File: config.mk
export PLATFORM = asap7
export DESIGN_NAME = ising_run_ctrl
export DESIGN_NICKNAME = d
export VERILOG_FILES = /design/src/rtl/ising_ctrl_pkg.sv /design/src/rtl/spin_sampler.sv /design/src/rtl/ising_run_ctrl.sv
export SDC_FILE = /design/constraint.sdc
export NUM_CORES = 1
export LEC_CHECK = 0
export BUFFER_PORTS_ARGS = -buffer_cell BUFx4_ASAP7_75t_R
export CAP_MARGIN = 20
export CORE_UTILIZATION = 45
export CORNER = BC
export CTS_BUF_LIST = BUFx2_ASAP7_75t_R BUFx4_ASAP7_75t_R BUFx8_ASAP7_75t_R
export DETAILED_ROUTE_END_ITERATION = 10
export HOLD_SLACK_MARGIN = 6.0
export PLACE_DENSITY = 0.66
export SETUP_SLACK_MARGIN = 15.0
export SLEW_MARGIN = 20
export SYNTH_ARGS = -nofsm -noshare
export SYNTH_HDL_FRONTEND = slang
export SYNTH_HIERARCHICAL = 1
export SYNTH_MINIMUM_KEEP_SIZE = 0
export SYNTH_SLANG_ARGS = --single-unit
File: constraint.sdc
# times in ps, capacitances in fF
create_clock -name clk -period 245 [get_ports clk]
set_input_delay 49 -clock clk [delete_from_list [all_inputs] [get_ports clk]]
set_output_delay 49 -clock clk [all_outputs]
set_load 2 [all_outputs]
File: src/rtl/ising_ctrl_pkg.sv
// Shared constants for the Ising annealing run controller.
package ising_ctrl_pkg;

    localparam logic [1:0] ST_IDLE   = 2'd0;
    localparam logic [1:0] ST_HOLD   = 2'd1;
    localparam logic [1:0] ST_RUN    = 2'd2;
    localparam logic [1:0] ST_SAMPLE = 2'd3;

    localparam int RUNS_W = 16;

    function automatic int agree_w(input int sample_cycles);
        return $clog2(sample_cycles + 1);
    endfunction

endpackage

File: src/rtl/spin_sampler.sv
// Oscillator synchronizer plus per-spin phase-agreement counters.
// Raw counts are exported only when ISING_RUN_STATS_EN is defined.
module spin_sampler
    import ising_ctrl_pkg::*;
#(
    parameter int N             = 8,
    parameter int SAMPLE_CYCLES = 64,
    parameter int CW            = agree_w(SAMPLE_CYCLES)
) (
    input  logic                 clk,
    input  logic                 rst,
    input  logic                 clear,
    input  logic                 enable,
    input  logic [N-1:0]         osc_in,
`ifdef ISING_RUN_STATS_EN
    output logic [N-1:0][CW-1:0] counts,
`endif
    output logic [N-1:0]         spin_vec
);

    logic [N-1:0]         meta;
    logic [N-1:0]         s;
    logic [N-1:0][CW-1:0] cnt;
    logic [N-1:0][CW-1:0] cnt_nx;

    always_ff @(posedge clk) begin
        if (rst) begin
            meta <= '0;
            s    <= '0;
        end else begin
            meta <= osc_in;
            s    <= meta;
        end
    end

    // cnt_nx folds in the current sample so the final cycle's vote counts
    always_comb begin
        cnt_nx   = '0;
        spin_vec = '0;
        for (int i = 0; i < N; i++) begin
            cnt_nx[i]   = cnt[i] + CW'(s[i] == s[0]);
            spin_vec[i] = cnt_nx[i] > CW'(SAMPLE_CYCLES / 2);
        end
    end

    always_ff @(posedge clk) begin
        if (rst || clear) begin
            cnt <= '0;
        end else if (enable) begin
            cnt <= cnt_nx;
        end
    end

`ifdef ISING_RUN_STATS_EN
    assign counts = cnt_nx;
`endif

endmodule

File: src/rtl/ising_run_ctrl.sv
// Annealing run sequencer: oscillator reset hold, free run, spin sampling.
// Define ISING_RUN_STATS_EN to add the runs_done / last_agree outputs.
module ising_run_ctrl
    import ising_ctrl_pkg::*;
#(
    parameter int N             = 8,
    parameter int RESET_CYCLES  = 16,
    parameter int SAMPLE_CYCLES = 64,
    parameter int RUN_W         = 32
) (
    input  logic             clk,
    input  logic             rst,
    input  logic             start,
    input  logic             abort,
    input  logic [RUN_W-1:0] run_cycles,
    input  logic [N-1:0]     osc_in,
    input  logic             host_wready,
    output logic             mat_wready,
    output logic             wr_blocked,
    output logic             ising_rstn,
    output logic             busy,
    output logic             done,
`ifdef ISING_RUN_STATS_EN
    output logic [RUNS_W-1:0] runs_done,
    output logic [N-1:0][agree_w(SAMPLE_CYCLES)-1:0] last_agree,
`endif
    output logic [N-1:0]     spins
);

    localparam int PH_MAX = (RESET_CYCLES > SAMPLE_CYCLES) ?
                            RESET_CYCLES : SAMPLE_CYCLES;
    localparam int PH_W   = $clog2(PH_MAX + 1);

    logic [1:0]       state;
    logic [1:0]       state_nx;
    logic [PH_W-1:0]  ph_cnt;
    logic [RUN_W-1:0] run_cnt;
    logic             ph_zero;
    logic             run_zero;
    logic             accept;
    logic             stop;
    logic             finish;
    logic             smp_clear;
    logic             smp_en;
    logic [N-1:0]     spin_vec;

    assign ph_zero  = (ph_cnt == '0);
    assign run_zero = (run_cnt == '0);
    assign accept   = (state == ST_IDLE) && start && !abort;
    assign stop     = (state != ST_IDLE) && abort;
    assign finish   = (state == ST_SAMPLE) && ph_zero && !abort;

    assign smp_clear = (state == ST_RUN) && run_zero;
    assign smp_en    = (state == ST_SAMPLE);

    assign done       = finish;
    assign mat_wready = host_wready && (state == ST_IDLE);
    assign wr_blocked = host_wready && (state != ST_IDLE);

    always_comb begin
        state_nx = state;
        if (stop) begin
            state_nx = ST_IDLE;
        end else begin
            case (state)
                ST_IDLE:   if (accept)   state_nx = ST_HOLD;
                ST_HOLD:   if (ph_zero)  state_nx = ST_RUN;
                ST_RUN:    if (run_zero) state_nx = ST_SAMPLE;
                ST_SAMPLE: if (ph_zero)  state_nx = ST_IDLE;
                default:                 state_nx = ST_IDLE;
            endcase
        end
    end

    // Down-counters hold "cycles remaining minus one" in the current phase
    always_ff @(posedge clk) begin
        if (rst) begin
            state      <= ST_IDLE;
            ph_cnt     <= '0;
            run_cnt    <= '0;
            ising_rstn <= 1'b0;
            busy       <= 1'b0;
            spins      <= '0;
        end else begin
            state      <= state_nx;
            busy       <= (state_nx != ST_IDLE);
            ising_rstn <= (state_nx == ST_RUN) ||
                          (state_nx == ST_SAMPLE);
            case (state)
                ST_IDLE: begin
                    if (accept) begin
                        ph_cnt  <= PH_W'(RESET_CYCLES - 1);
                        run_cnt <= (run_cycles == '0) ? '0 :
                                   run_cycles - RUN_W'(1);
                    end
                end
                ST_HOLD: begin
                    if (!ph_zero) ph_cnt <= ph_cnt - PH_W'(1);
                end
                ST_RUN: begin
                    if (run_zero) ph_cnt <= PH_W'(SAMPLE_CYCLES - 1);
                    else          run_cnt <= run_cnt - RUN_W'(1);
                end
                ST_SAMPLE: begin
                    if (!ph_zero) ph_cnt <= ph_cnt - PH_W'(1);
                end
                default: ;
            endcase
            if (finish) spins <= spin_vec;
        end
    end

`ifdef ISING_RUN_STATS_EN
    logic [N-1:0][agree_w(SAMPLE_CYCLES)-1:0] counts;

    always_ff @(posedge clk) begin
        if (rst) begin
            runs_done  <= '0;
            last_agree <= '0;
        end else if (finish) begin
            runs_done  <= runs_done + RUNS_W'(1);
            last_agree <= counts;
        end
    end
`endif

    spin_sampler #(
        .N             (N),
        .SAMPLE_CYCLES (SAMPLE_CYCLES)
    ) u_sampler (
        .clk      (clk),
        .rst      (rst),
        .clear    (smp_clear),
        .enable   (smp_en),
        .osc_in   (osc_in),
`ifdef ISING_RUN_STATS_EN
        .counts   (counts),
`endif
        .spin_vec (spin_vec)
    );

endmodule

Yosys cells after proc, flatten, opt, wreduce, memory -nomap -nowiden --
Index checks and enable logic that the tools add are counted.
Word-level totals: word-level logic and storage cells 86, register bits after elaboration 123, bits of input ports 45, memory bits (read-only) 0, bits in latches 0, memories kept 0, output and inout bits 13, bits in writable memories 0
Cells by class: div/mod/pow operators 0, muxes and demuxes 14, $lt $le $gt $ge 8, add/subtract/negate cells 11, reduce and logical (&&, ||, !) cells 21, multiply operators 0, bitwise logic cells 0, shift operators 0, eq/ne operators 16
Operator list (count):
- 32-bit two-way mux | 3
- 32-bit zero test | 2
- 32-bit one-hot mux with 2 select lines | 1
- 32-bit by 1-bit subtractor with 32-bit output (second input constant) | 2
- 7-bit by 6-bit > comparator with 1-bit output (second input constant) | 8
- 7-bit by 1-bit adder with 7-bit output | 7
- 7-bit two-way mux | 3
- 7-bit one-hot mux with 3 select lines | 1
- 2-bit two-way mux | 5
- 2-bit equality test (second input constant) | 4
- 1-bit logical AND | 8
- 2-bit inequality test (second input constant) | 4
- 2-bit one-hot mux with 4 select lines | 1
- 7-bit by 1-bit adder with 7-bit output (second input constant) | 1
- 1-bit equality test | 7
- 7-bit zero test | 1
- 7-bit by 1-bit subtractor with 7-bit output (second input constant) | 1
- 3-bit AND reduction | 2
- 2-bit nonzero test | 3
- 2-bit by 1-bit equality test with 1-bit output (second input constant) | 1
- 2-bit zero test | 1
- 1-bit logical OR | 2
- 2-bit OR reduction | 1
- 1-bit zero test | 1

Depth between registers and ports, before layout --
Gate-level depths: netlist (run 1).
depth after elaboration 8, mapped depth 9, gate-level depth less buffers 7

Modules after synthesis --
Netlist (run 1), hierarchy kept.
By module, submodules not included:
- ising_run_ctrl | seq. area each 14.580 um^2, area each 50.753 um^2, cells an instance 410, times used 1
- spin_sampler | seq. area each 20.995 um^2, area each 45.227 um^2, cells an instance 312, times used 1

Worst setup path after synthesis (run 1) --
No wires, ideal clock.
kind reg2reg, start point register run_cnt[0], end point register run_cnt[21], library setup time 10.1 ps, buffers on the path 1, slack -19.2 ps, arrival time 254.2 ps, stages on the path, launching flop included 9, cells stage by stage DFFHQNx1 > AND5x1 > AND4x1 > BUFx2 > AND3x1 > AND5x1 > XNOR2x2 > AO32x1 > OA211x2
Between the ends: word-level cells in the longest chain between the ends 3, elaborated cells between the ends (all ways) 6, classes of those cells add/sub: 1; eq/ne: 1; mux: 2; reduce/logical: 2
Ends and longest elaborated chain:
- start, declared | line ising_run_ctrl.sv:37 | logic [RUN_W-1:0] run_cnt;
- start signal, assigned | line ising_run_ctrl.sv:93 | run_cnt <= (run_cycles == '0) ? '0 :
- start signal, assigned | line ising_run_ctrl.sv:102 | else run_cnt <= run_cnt - RUN_W'(1);
- 32-bit by 1-bit subtractor with 32-bit output or 32-bit zero test (tied branches) | line ising_run_ctrl.sv:102, ising_run_ctrl.sv:48
- 32-bit two-way mux or 2-bit inequality test (tied branches)
- 32-bit one-hot mux with 2 select lines or 3-bit AND reduction (tied branches)
Several ways; a longest one is shown, not always the timed one. The select of a mux whose other input is x is not followed. A chain may end at the register's enable or synchronous reset.

Worst setup path in the final report (run 1) --
start point register ph_cnt[0], end point output done
Between the ends: word-level cells in the longest chain between the ends 3
Ends and longest elaborated chain:
- start, declared | line ising_run_ctrl.sv:36 | logic [PH_W-1:0] ph_cnt;
- start signal, assigned | line ising_run_ctrl.sv:92 | ph_cnt <= PH_W'(RESET_CYCLES - 1);
- start signal, assigned | line ising_run_ctrl.sv:98 | if (!ph_zero) ph_cnt <= ph_cnt - PH_W'(1);
- start signal, assigned | line ising_run_ctrl.sv:101 | if (run_zero) ph_cnt <= PH_W'(SAMPLE_CYCLES - 1);
- 7-bit zero test | line ising_run_ctrl.sv:47 | assign ph_zero = (ph_cnt == '0);
- 1-bit logical AND (2 in a row) | line ising_run_ctrl.sv:51 | assign finish = (state == ST_SAMPLE) && ph_zero && !abort;
- end, declared | line ising_run_ctrl.sv:22 | output logic done,
Every way passes these cells.

==> key figures, run 1 <==
Power
  • Logic pwr share: 20.2%
  • Leakage: 78.8 nW
  • Power per cell area: 16200 nW/µm²
  • Clock share of power: 37.4%
  • Sw Pwr: 0.525 mW
  • Switching fraction of total power: 27.7%
  • Sequential fraction of design power: 42.5%
  • Internal power: 1.37 mW
  • Max VDD drop: 6.39 mV
  • Total power: 1.89 mW

STA
  • Post-route minimum period: 254 ps
  • Relative max-transition margin: 77.4%
  • Final hold viol count: 0
  • Fmax: 3930 MHz
  • Final period util: 104%
  • # setup viols final: 1
  • Worst-Margin Slew: 72.3 ps
  • Final slew viol count: 0
  • Clk_skew: 4.02 ps
  • RSZ-0062 raised after global routing: true
  • Final Worst Setup Slack: -9.50 ps

Layout
  • Nets: 902
  • Share of cells above drive strength 1: 39.7%
  • Synth-to-layout area growth: 21.6%
  • Finished Layout Cells: 976
  • Final instance area: 117 µm²
  • Antenna cell count: 0

CTS
  • Clk Latency, worst-skew pair: 58 ps
  • H-tree depth: 4
  • Clk slew on worst S/H paths: 13 ps
  • CTS Sinks: 122
  • Clock buffer count from CTS: 17
  • Clock Tree Buf Depth: 2
  • CTS tree: done
  • CTS root buffer: BUFx4

Die
  • Io pins: 58
  • Row count: 53
  • Initial Util: 46.2%
  • Die ar.: 276 µm²
  • Width of the die: 16.6 µm
  • Die Y: 16.6 µm
  • Core area: 208 µm²

Placement
  • Cell total after placement: 918
  • Pre-CTS WS: -22.4 ps
  • Input/output buffers: 57
  • DP Area: 109 µm²
  • Final Wtd Congestion: 0.568
  • Hpwl dp: 1340 µm

Setup path
  • Worst r2r src: run_cnt[3]
  • CP Launch Point: ph_cnt[0]
  • Worst-path maximum fanout: 2
  • Worst setup EP type: output port
  • Crit Reg-Reg Endpoint: run_cnt[18]
  • Arrival @ worst endpoint: 206 ps
  • Data required, critical path: 196 ps
  • WS Path Type: reg2out
  • Setup crit start kind: register
  • R2R depth: 8
  • Setup slack, reg-to-reg: 16 ps

Synth
  • Number of synthesized register bits: 122
  • Register area share after synthesis: 37.1%
  • Distinct cells, synth: 33
  • Syn. warnings: 33
  • Syn Area/Cell: 0.133 µm²
  • Synth Cell Area: 96.0 µm²
  • Synthesized Nets: 767
  • Mapped Cells: 722

Detailed routing
  • Antenna viol nets, final: 0
  • 1st-pass router iterations: 4
  • Final wirelength: 1860 µm
  • Wire length per cell after detailed routing: 1.91 µm
  • Via density per instance: 7.38
  • DRT iter0 DRCs: 142
  • DR vias: 7202
  • DRC Markers: 0

Global route
  • All-layer global routing usage: 8.14%
  • Largest net degree at the start of global routing: 43
  • Gr ovfl total: 0
  • Number of global-route vias before repair: 6834
  • First-pass GRT wire length: 3070 µm

Outcome
  • Violated checks: setup timing
  • Status: finished with violations

Min path
  • Hold endpoint: state[0]
  • HP Start: abort
  • Hold Path Depth: 2
  • Worst Hold Class: in2reg

Run
  • Max-cap violations: 0
-- registers in the layout (all words and copies together), names as in the netlist --
| name | flops |
|---|---|
| ph_cnt | 7 |
| spins | 8 |
| state | 1 |
| u_sampler/s | 8 |
| run_cnt | 32 |
| ising_rstn | 1 |
| busy | 1 |
| u_sampler/cnt | 56 |
| u_sampler/meta | 8 |
-- synth_stat cells --
| cell | n | share of area, % |
|---|---|---|
| OR5x1 | 10 | 1.2 |
| BUFx4f | 1 | 0.12 |
| AO21x1 | 23 | 2.1 |
| INVx1 | 53 | 2.4 |
| BUFx2 | 35 | 2.7 |
| OR2x2 | 12 | 1.1 |
| AND2x2 | 35 | 3.2 |
| AND5x1 | 15 | 1.8 |
| AND4x1 | 13 | 1.4 |
| AO32x1 | 36 | 4.4 |
| OA211x2 | 26 | 3.2 |
| NAND2x1 | 40 | 3.6 |
| DFFHQNx1 | 122 | 37 |
| OR3x1 | 39 | 3.6 |
| NOR2x1 | 17 | 1.5 |
| XOR2x2 | 23 | 3.8 |
| OA21x2 | 15 | 1.6 |
| OAI21x1 | 56 | 6.8 |
| AOI21x1 | 11 | 1.3 |
| AND3x2 | 2 | 0.21 |
| NAND3x1 | 1 | 0.17 |
| OR3x2 | 1 | 0.11 |
| AO221x1 | 4 | 0.61 |
| AOI211x1 | 8 | 1.5 |
| OR3x4 | 1 | 0.14 |
| BUFx3 | 1 | 0.091 |
| XNOR2x1 | 3 | 0.55 |
| AND3x1 | 54 | 4.9 |
| BUFx6f | 4 | 0.61 |
| OR4x1 | 29 | 3.1 |
| XNOR2x2 | 26 | 4.3 |
| AO22x1 | 4 | 0.55 |
| OR4x2 | 2 | 0.24 |
-- through the flow --
stage | util, % | hold slack (ps) | setup TNS (ps)
floorplan | - | 32.8 | -269
global placement | 52.5 | 33.2 | -501
detailed placement | 52.5 | 33.1 | -558
CTS | 55.2 | 6.49 | -12.3
global route | 56.1 | 9.71 | -18.6
finish | 56.1 | 11.9 | -9.50
-- per-layer routing --
layer	vias to the layer above	global-route usage [%]	routed length [µm]
M7	-	0	0
M6	0	0	0
M5	0	1.92	37
M4	34	2.48	155
M3	391	16.3	922
M2	3866	18.8	744
M1	2911	-	-
-- logic make-up (layout without fill, tap and decap cells) --
logic type	Yosys count	after routing	synth area share (%)
AND/OR/NAND/NOR	271	271	26.3
AO/OA/AOI/OAI	183	183	22.0
flip-flops	122	122	37.1
buffers and inverters	94	242	5.89
XOR/XNOR	52	52	8.73
-- placed cells by master (no fill, tap or decap), types with 2 or more instances in the layout --
| master | instances |
|---|---|
| XOR2x2 | 23 |
| AND4x2 | 2 |
| AO22x1 | 4 |
| AND5x2 | 4 |
| OR2x2 | 12 |
| BUFx8 | 18 |
| AND3x1 | 52 |
| XNOR2x2 | 26 |
| INVx3 | 3 |
| BUFx2 | 10 |
| AO32x1 | 36 |
| AND2x4 | 4 |
| INVx1 | 52 |
| INVx2 | 3 |
| OR3x2 | 2 |
| BUFx3 | 78 |
| AND5x1 | 11 |
| NOR2x1 | 17 |
| OR4x1 | 29 |
| BUFx4 | 58 |
| OAI21x1 | 56 |
| OR4x2 | 2 |
| NAND2x1 | 40 |
| AOI21x1 | 11 |
| AND3x2 | 3 |
| INVx5 | 6 |
| OR5x1 | 10 |
| OR3x1 | 38 |
| XNOR2x1 | 3 |
| AO21x1 | 22 |
| OA21x2 | 15 |
| OA211x2 | 26 |
| AOI211x1 | 8 |
| BUFx6f | 9 |
| AND4x1 | 11 |
| AND2x2 | 31 |
| DFFHQNx1 | 121 |
| AO221x1 | 4 |
-- worst max path at each step --
stage                        endpoint  slack [ps]  cells past startpoint
after floorplan           run_cnt[11]         -15                      9
after global placement    run_cnt[18]         -20                      8
after detailed placement  run_cnt[21]         -22                      9
after CTS                        done         -12                      6
after global routing             done         -19                      6
final                            done          -9                      6
-- layout make-up --
type | instances | area (µm²)
clock buffer | 19 | 3.25
fill | 1033 | 91.2
clock inverter | 13 | 1.15
timing repair buffer | 157 | 15.3
multi-input combinational | 506 | 56.0
inverter | 53 | 2.33
sequential | 122 | 35.6
tap | 106 | 3.09
-- power groups by stage --
stage / registers (mW) / clock network, mW / logic [mW]
4_1_cts: 0.803 / 0.716 / 0.363
6_report: 0.803 / 0.708 / 0.381
5_1_grt: 0.804 / 0.740 / 0.394
2_1_floorplan: 0.833 / 0 / 0.242
3_3_place_gp: 0.829 / 0 / 0.339
3_5_place_dp: 0.829 / 0 / 0.343
-- what timing repair did --
item,CTS,global route
endpoints found under the setup margin,26,34
resized for setup,5,8
setup buffers,10,5
pin swaps,6,7
hold buffers,0,9
cloned,0,2
endpoints found under the hold margin,0,9
-- worst max-delay path, stage by stage (launching register included) --
cell      delay (ps)
DFFHQNx1          41
AND5x2            32
AND2x4            16
NAND2x1            6
OR4x1             29
INVx1              9
BUFx4f            14
Power figures use the tool's default switching activity.
==> inputs of run 2 (changes only) <==
==> constraint.sdc (replaced) <==
# times in ps, capacitances in fF
create_clock -name clk -period 245 [get_ports clk]
set_input_delay 49 -clock clk [delete_from_list [all_inputs] [get_ports clk]]
set_output_delay 49 -clock clk [all_outputs]
set_load 10 [all_outputs]
==> run 2 against run 1 <==
  * The flow still finishes with violations (setup timing)
  * Total power down 0.61%
  * Flip-flop and latch count unchanged
  * Worst setup slack worse by 11 ps
==> key figures, run 2 (synthesis gave the netlist of run 1 again) <==
Placement
  • Cell total after placement: 921
  • Pre-CTS WS: -23.8 ps
  • Hpwl dp: 1350 µm
  • Input/output buffers: 57
  • Final Wtd Congestion: 0.554

Die
  • Die Y: 16.6 µm
  • Width of the die: 16.6 µm
  • Row count: 53
  • Io pins: 58
  • Initial Util: 46.2%
  • Die ar.: 276 µm²
  • Core area: 208 µm²

CTS
  • CTS Sinks: 122
  • Clk slew on worst S/H paths: 12 ps
  • CTS root buffer: BUFx4
  • Clock Tree Buf Depth: 2
  • H-tree depth: 4
  • CTS tree: done
  • Clk Latency, worst-skew pair: 58 ps
  • Clock buffer count from CTS: 17

Setup path
  • Worst-path maximum fanout: 2
  • Crit Reg-Reg Endpoint: run_cnt[26]
  • Worst setup EP type: output port
  • Arrival @ worst endpoint: 216 ps
  • R2R depth: 8
  • WS Path Type: reg2out
  • Worst r2r src: run_cnt[3]
  • Data required, critical path: 196 ps
  • Setup crit start kind: register
  • Setup slack, reg-to-reg: 16 ps

Layout
  • Area of the multi-input gates: 55.9 µm²
  • Largest register FFs: 56
  • Fill cells: 1070
  • Largest regs: u_sampler/cnt (56), run_cnt (32)
  • Storage cell area: 35.6 µm²
  • Commonest non-fill, non-tap cell in the layout: DFFHQNx1
  • Antenna cell count: 0
  • Finished Layout Cells: 984
  • Synth-to-layout area growth: 21.8%
  • Most frequent cells in the layout: 121 x DFFHQNx1, 88 x BUFx3, 58 x BUFx4, 56 x OAI21x1, 53 x AND3x1
  • Nets: 910
  • Share of cells above drive strength 1: 40.2%
  • Largest Register: u_sampler/cnt

Detailed routing
  • DR vias: 7328
  • Antenna viol nets, final: 0
  • Via density per instance: 7.45
  • DRT iter0 DRCs: 202
  • DRC Markers: 0
  • Final wirelength: 1940 µm
  • Wire length per cell after detailed routing: 1.97 µm
  • 1st-pass router iterations: 4

STA
  • Final period util: 108%
  • Post-route minimum period: 265 ps
  • Relative max-transition margin: 76.2%
  • Worst-Margin Slew: 76.0 ps
  • Worst hold slack: 13.9 ps
  • Setup TNS: -20.0 ps
  • Fmax: 3770 MHz
  • Final slew viol count: 0
  • RSZ-0062 raised after global routing: true
  • Final hold viol count: 0
  • # setup viols final: 1
  • Final Worst Setup Slack: -20.0 ps
  • Clk_skew: 4.04 ps

Global route
  • Largest net degree at the start of global routing: 39
  • First-pass GRT wire length: 3130 µm
  • M4 usage: 2.94%
  • Gr ovfl total: 0
  • Busiest grt layer: M2
  • Number of global-route vias before repair: 6837
  • M3 usage in global routing: 16.9%
  • M2 Use GR: 19.3%
  • All-layer global routing usage: 8.45%

Min path
  • HP Start: abort
  • Hold Path Depth: 2
  • Worst Hold Class: in2reg
  • Hold endpoint: state[0]

Run
  • Max-cap violations: 0

Power
  • Max VDD drop: 4.80 mV
  • Power per cell area: 16100 nW/µm²
  • Leakage: 79.1 nW
  • Total power: 1.88 mW

Outcome
  • Violated checks: setup timing
  • Status: finished with violations
run 2: metrics by stage:
stage / instance area (µm²) / utilization, %
6_report: 117 / 56.2
2_1_floorplan: 96.7 / -
4_1_cts: 115 / 55.2
3_5_place_dp: 109 / 52.5
3_3_place_gp: 109 / 52.5
5_1_grt: 117 / 56.2
run 2: how the worst max path moves through the flow:
| stage | startpoint | cells after the start | end | slack [ps] |
|---|---|---|---|---|
| global placement | run_cycles[3] | 8 | run_cnt[9] | -21 |
| CTS | ph_cnt[0] | 6 | done | -22 |
| floorplan | run_cycles[3] | 9 | run_cnt[11] | -15 |
| detailed placement | run_cycles[3] | 8 | run_cnt[9] | -24 |
| global route | ph_cnt[4] | 6 | done | -29 |
| finish | ph_cnt[4] | 6 | done | -20 |
run 2: metal layers:
metal / routed length, µm / share of wire [%]
M5: 40 / 2.1
M4: 171 / 8.8
M3: 976 / 50
M6: 0 / 0
M7: 0 / 0
M2: 749 / 39
run 2: critical path: stages, from the launching register on:
cell      delay (ps)
DFFHQNx1          42
AND5x2            32
AND2x4            16
NAND2x1            6
OR4x1             34
INVx2              9
BUFx6f            16
run 2: timing repair:
action | in CTS | in global routing
pin swaps | 7 | 4
gates resized for setup | 6 | 12
setup endpoints to repair | 23 | 37
hold buffers | 0 | 8
cloned | 1 | 3
hold endpoints to repair | 0 | 8
setup buffers | 10 | 9
run 2: area by class of cell:
cell class                      instances  area share, %
Clock buffer                           20           2.84
Clock inverter                         12          0.761
Inverter                               53           2.01
Multi-Input combinational cell        506           47.8
Sequential cell                       122           30.4
Tap cell                              106           2.64
Timing Repair Buffer                  165           13.5
run 2: power breakdown:
group | internal (mW) | total (mW) | switching (mW)
clock network | 0.370 | 0.684 | 0.314
logic | 0.211 | 0.392 | 0.181
registers | 0.785 | 0.805 | 0.0200
total | 1.37 | 1.88 | 0.515
==> inputs of run 3 (changes only) <==
--- a/config.mk
+++ b/config.mk
@@ -9,7 +9,6 @@
 export CAP_MARGIN = 20
 export CORE_UTILIZATION = 45
 export CORNER = BC
-export CTS_BUF_LIST = BUFx2_ASAP7_75t_R BUFx4_ASAP7_75t_R BUFx8_ASAP7_75t_R
 export DETAILED_ROUTE_END_ITERATION = 10
 export HOLD_SLACK_MARGIN = 6.0
 export PLACE_DENSITY = 0.66
==> run 3 against run 2 <==
  * The flow still finishes with violations (setup timing)
  * Worst hold slack gained 0.64 ps
  * Die area stayed put
  * First-iteration DRC count down 21%
  * Sequential share of layout area is 0.77 points lower
  * Register-to-register slack about the same
==> key figures, run 3 (synthesis gave the netlist of run 1 again) <==
Setup path
  • Crit Reg-Reg Endpoint: run_cnt[26]
  • Setup crit start kind: register
  • Critical Path, Cell by Cell: AND5x2, AND2x4, NAND2x1, OR4x1, INVx2, BUFx6f
  • Arrival @ worst endpoint: 216 ps
  • Critical-path top delay cell: DFFHQNx1
  • Data required, critical path: 196 ps
  • WS Path Type: reg2out
  • Worst setup EP type: output port
  • Setup slack, reg-to-reg: 16 ps
  • Worst-path maximum fanout: 2
  • R2R depth: 8
  • Worst r2r src: run_cnt[3]
  • Critical path's largest stage delay: 41 ps

Placement
  • Input/output buffers: 57
  • Cell total after placement: 921
  • Hpwl dp: 1350 µm
  • Final Wtd Congestion: 0.554

Global route
  • M4 usage: 3.07%
  • All-layer global routing usage: 8.52%
  • Largest net degree at the start of global routing: 39
  • M3 usage in global routing: 17.1%
  • M2 Use GR: 19.4%
  • First-pass GRT wire length: 3150 µm
  • Gr ovfl total: 0
  • Busiest grt layer: M2
  • Number of global-route vias before repair: 6873

CTS
  • Clk slew on worst S/H paths: 11 ps
  • H-tree depth: 4
  • CTS tree: done
  • CTS Sinks: 122
  • CTS root buffer: BUFx4
  • Clock Tree Buf Depth: 2
  • Clk Latency, worst-skew pair: 63 ps
  • Clock buffer count from CTS: 17

Layout
  • Finished Core Util: 57.7%
  • Most frequent cells in the layout: 121 x DFFHQNx1, 92 x BUFx3, 57 x BUFx4, 56 x OAI21x1, 53 x AND3x1
  • Largest register FFs: 56
  • Commonest non-fill, non-tap cell in the layout: DFFHQNx1
  • Share of cells above drive strength 1: 40.4%
  • Antenna cell count: 0
  • Synth-to-layout area growth: 24.9%
  • Largest regs: u_sampler/cnt (56), run_cnt (32)
  • Largest Register: u_sampler/cnt
  • Finished Layout Cells: 989
  • Nets: 915

Detailed routing
  • WL M2: 761 µm
  • DRC Markers: 0
  • DRT iter0 DRCs: 160
  • Antenna viol nets, final: 0
  • Final wirelength: 1960 µm
  • 1st-pass router iterations: 4
  • M4 wire len: 165 µm
  • DR vias: 7395
  • M3 WL: 992 µm
  • Via density per instance: 7.48
  • Wire length per cell after detailed routing: 1.98 µm

Power
  • Internal power: 1.77 mW
  • Sw Pwr: 0.532 mW
  • Max VDD drop: 6.61 mV
  • Leakage: 82.5 nW
  • Clock share of power: 47.7%
  • Sequential fraction of design power: 35.0%
  • Switching fraction of total power: 23.1%
  • Logic pwr share: 17.3%
  • Power per cell area: 19200 nW/µm²

Min path
  • Hold endpoint: u_sampler/meta[0]
  • Worst Hold Class: in2reg
  • Hold Path Depth: 3
  • HP Start: osc_in[0]

STA
  • Final hold viol count: 0
  • Final period util: 108%
  • Clk_skew: 5.21 ps
  • Setup TNS: -20.3 ps
  • Fmax: 3770 MHz
  • Post-route minimum period: 265 ps
  • # setup viols final: 1
  • Final Worst Setup Slack: -20.3 ps
  • Worst-Margin Slew: 64.5 ps
  • Worst hold slack: 14.6 ps
  • Relative max-transition margin: 79.8%
  • RSZ-0062 raised after global routing: true
  • Final slew viol count: 0

Outcome
  • Violated checks: setup timing
  • Status: finished with violations

Die
  • Row count: 53
  • Die ar.: 276 µm²
  • Io pins: 58
  • Width of the die: 16.6 µm
  • Core area: 208 µm²
  • Die Y: 16.6 µm
  • Initial Util: 46.2%

Run
  • Max-cap violations: 0
[run 3: changes by cell type in the layout (fill, tap and decap cells not counted), sizes merged]
| cell | change |
|---|---|
| INV | -9 |
| BUF | +14 |
[run 3: power by group through the flow]
stage,Clock (mW),Combinational (mW),Sequential (mW)
finish,1.10,0.398,0.806
global route,1.13,0.412,0.807
CTS,1.11,0.372,0.806
detailed placement,0,0.352,0.828
global placement,0,0.347,0.828
floorplan,0,0.247,0.833
[run 3: per-stage QoR]
stage               cell area, µm²  power [mW]  setup WS [ps]
finish                         120        2.31          -20.3
global route                   120        2.35          -29.2
CTS                            118        2.28          -25.5
detailed placement             109        1.18          -23.8
global placement               109        1.17          -21.2
floorplan                     96.7        1.08          -15.3
[run 3: repair_timing]
| item | 4_1_cts | 5_1_grt |
|---|---|---|
| setup buffers | 10 | 13 |
| hold buffers | 8 | 1 |
| gates resized for setup | 8 | 9 |
| endpoints found under the setup margin | 24 | 37 |
| pin swaps | 7 | 9 |
| hold endpoints to repair | 8 | 1 |
| gates cloned | 1 | 3 |
[run 3: how the worst max path moves through the flow]
stage | from | to | slack, ps | cells after the start
after detailed placement | run_cycles[3] | run_cnt[9] | -24 | 8
after global routing | ph_cnt[3] | done | -29 | 6
after global placement | run_cycles[3] | run_cnt[9] | -21 | 8
after CTS | ph_cnt[0] | done | -26 | 6
after floorplan | run_cycles[3] | run_cnt[11] | -15 | 9
final | ph_cnt[0] | done | -20 | 6
[run 3: worst max-delay path: cells and delay by family, from the launching register on]
kind,cells,cell delay [ps]
buf+inv,2,25
simple gates,4,86
flops,1,41
[run 3: cell type report]
| cell class | count | area (µm²) |
|---|---|---|
| Clock inverter | 3 | 0.248 |
| Fill cell | 1063 | 87.9 |
| Multi-Input combinational cell | 506 | 55.8 |
| Timing Repair Buffer | 170 | 16.2 |
| Tap cell | 106 | 3.09 |
| Sequential cell | 122 | 35.6 |
| Clock buffer | 29 | 6.59 |
| Inverter | 53 | 2.35 |
[run 3: per-layer routing]
| metal | share of wire, % | vias to the layer above |
|---|---|---|
| M1 | - | 2937 |
| M2 | 39 | 3986 |
| M3 | 51 | 421 |
| M4 | 8.4 | 51 |
| M5 | 1.9 | 0 |
| M6 | 0 | 0 |
| M7 | 0 | - |
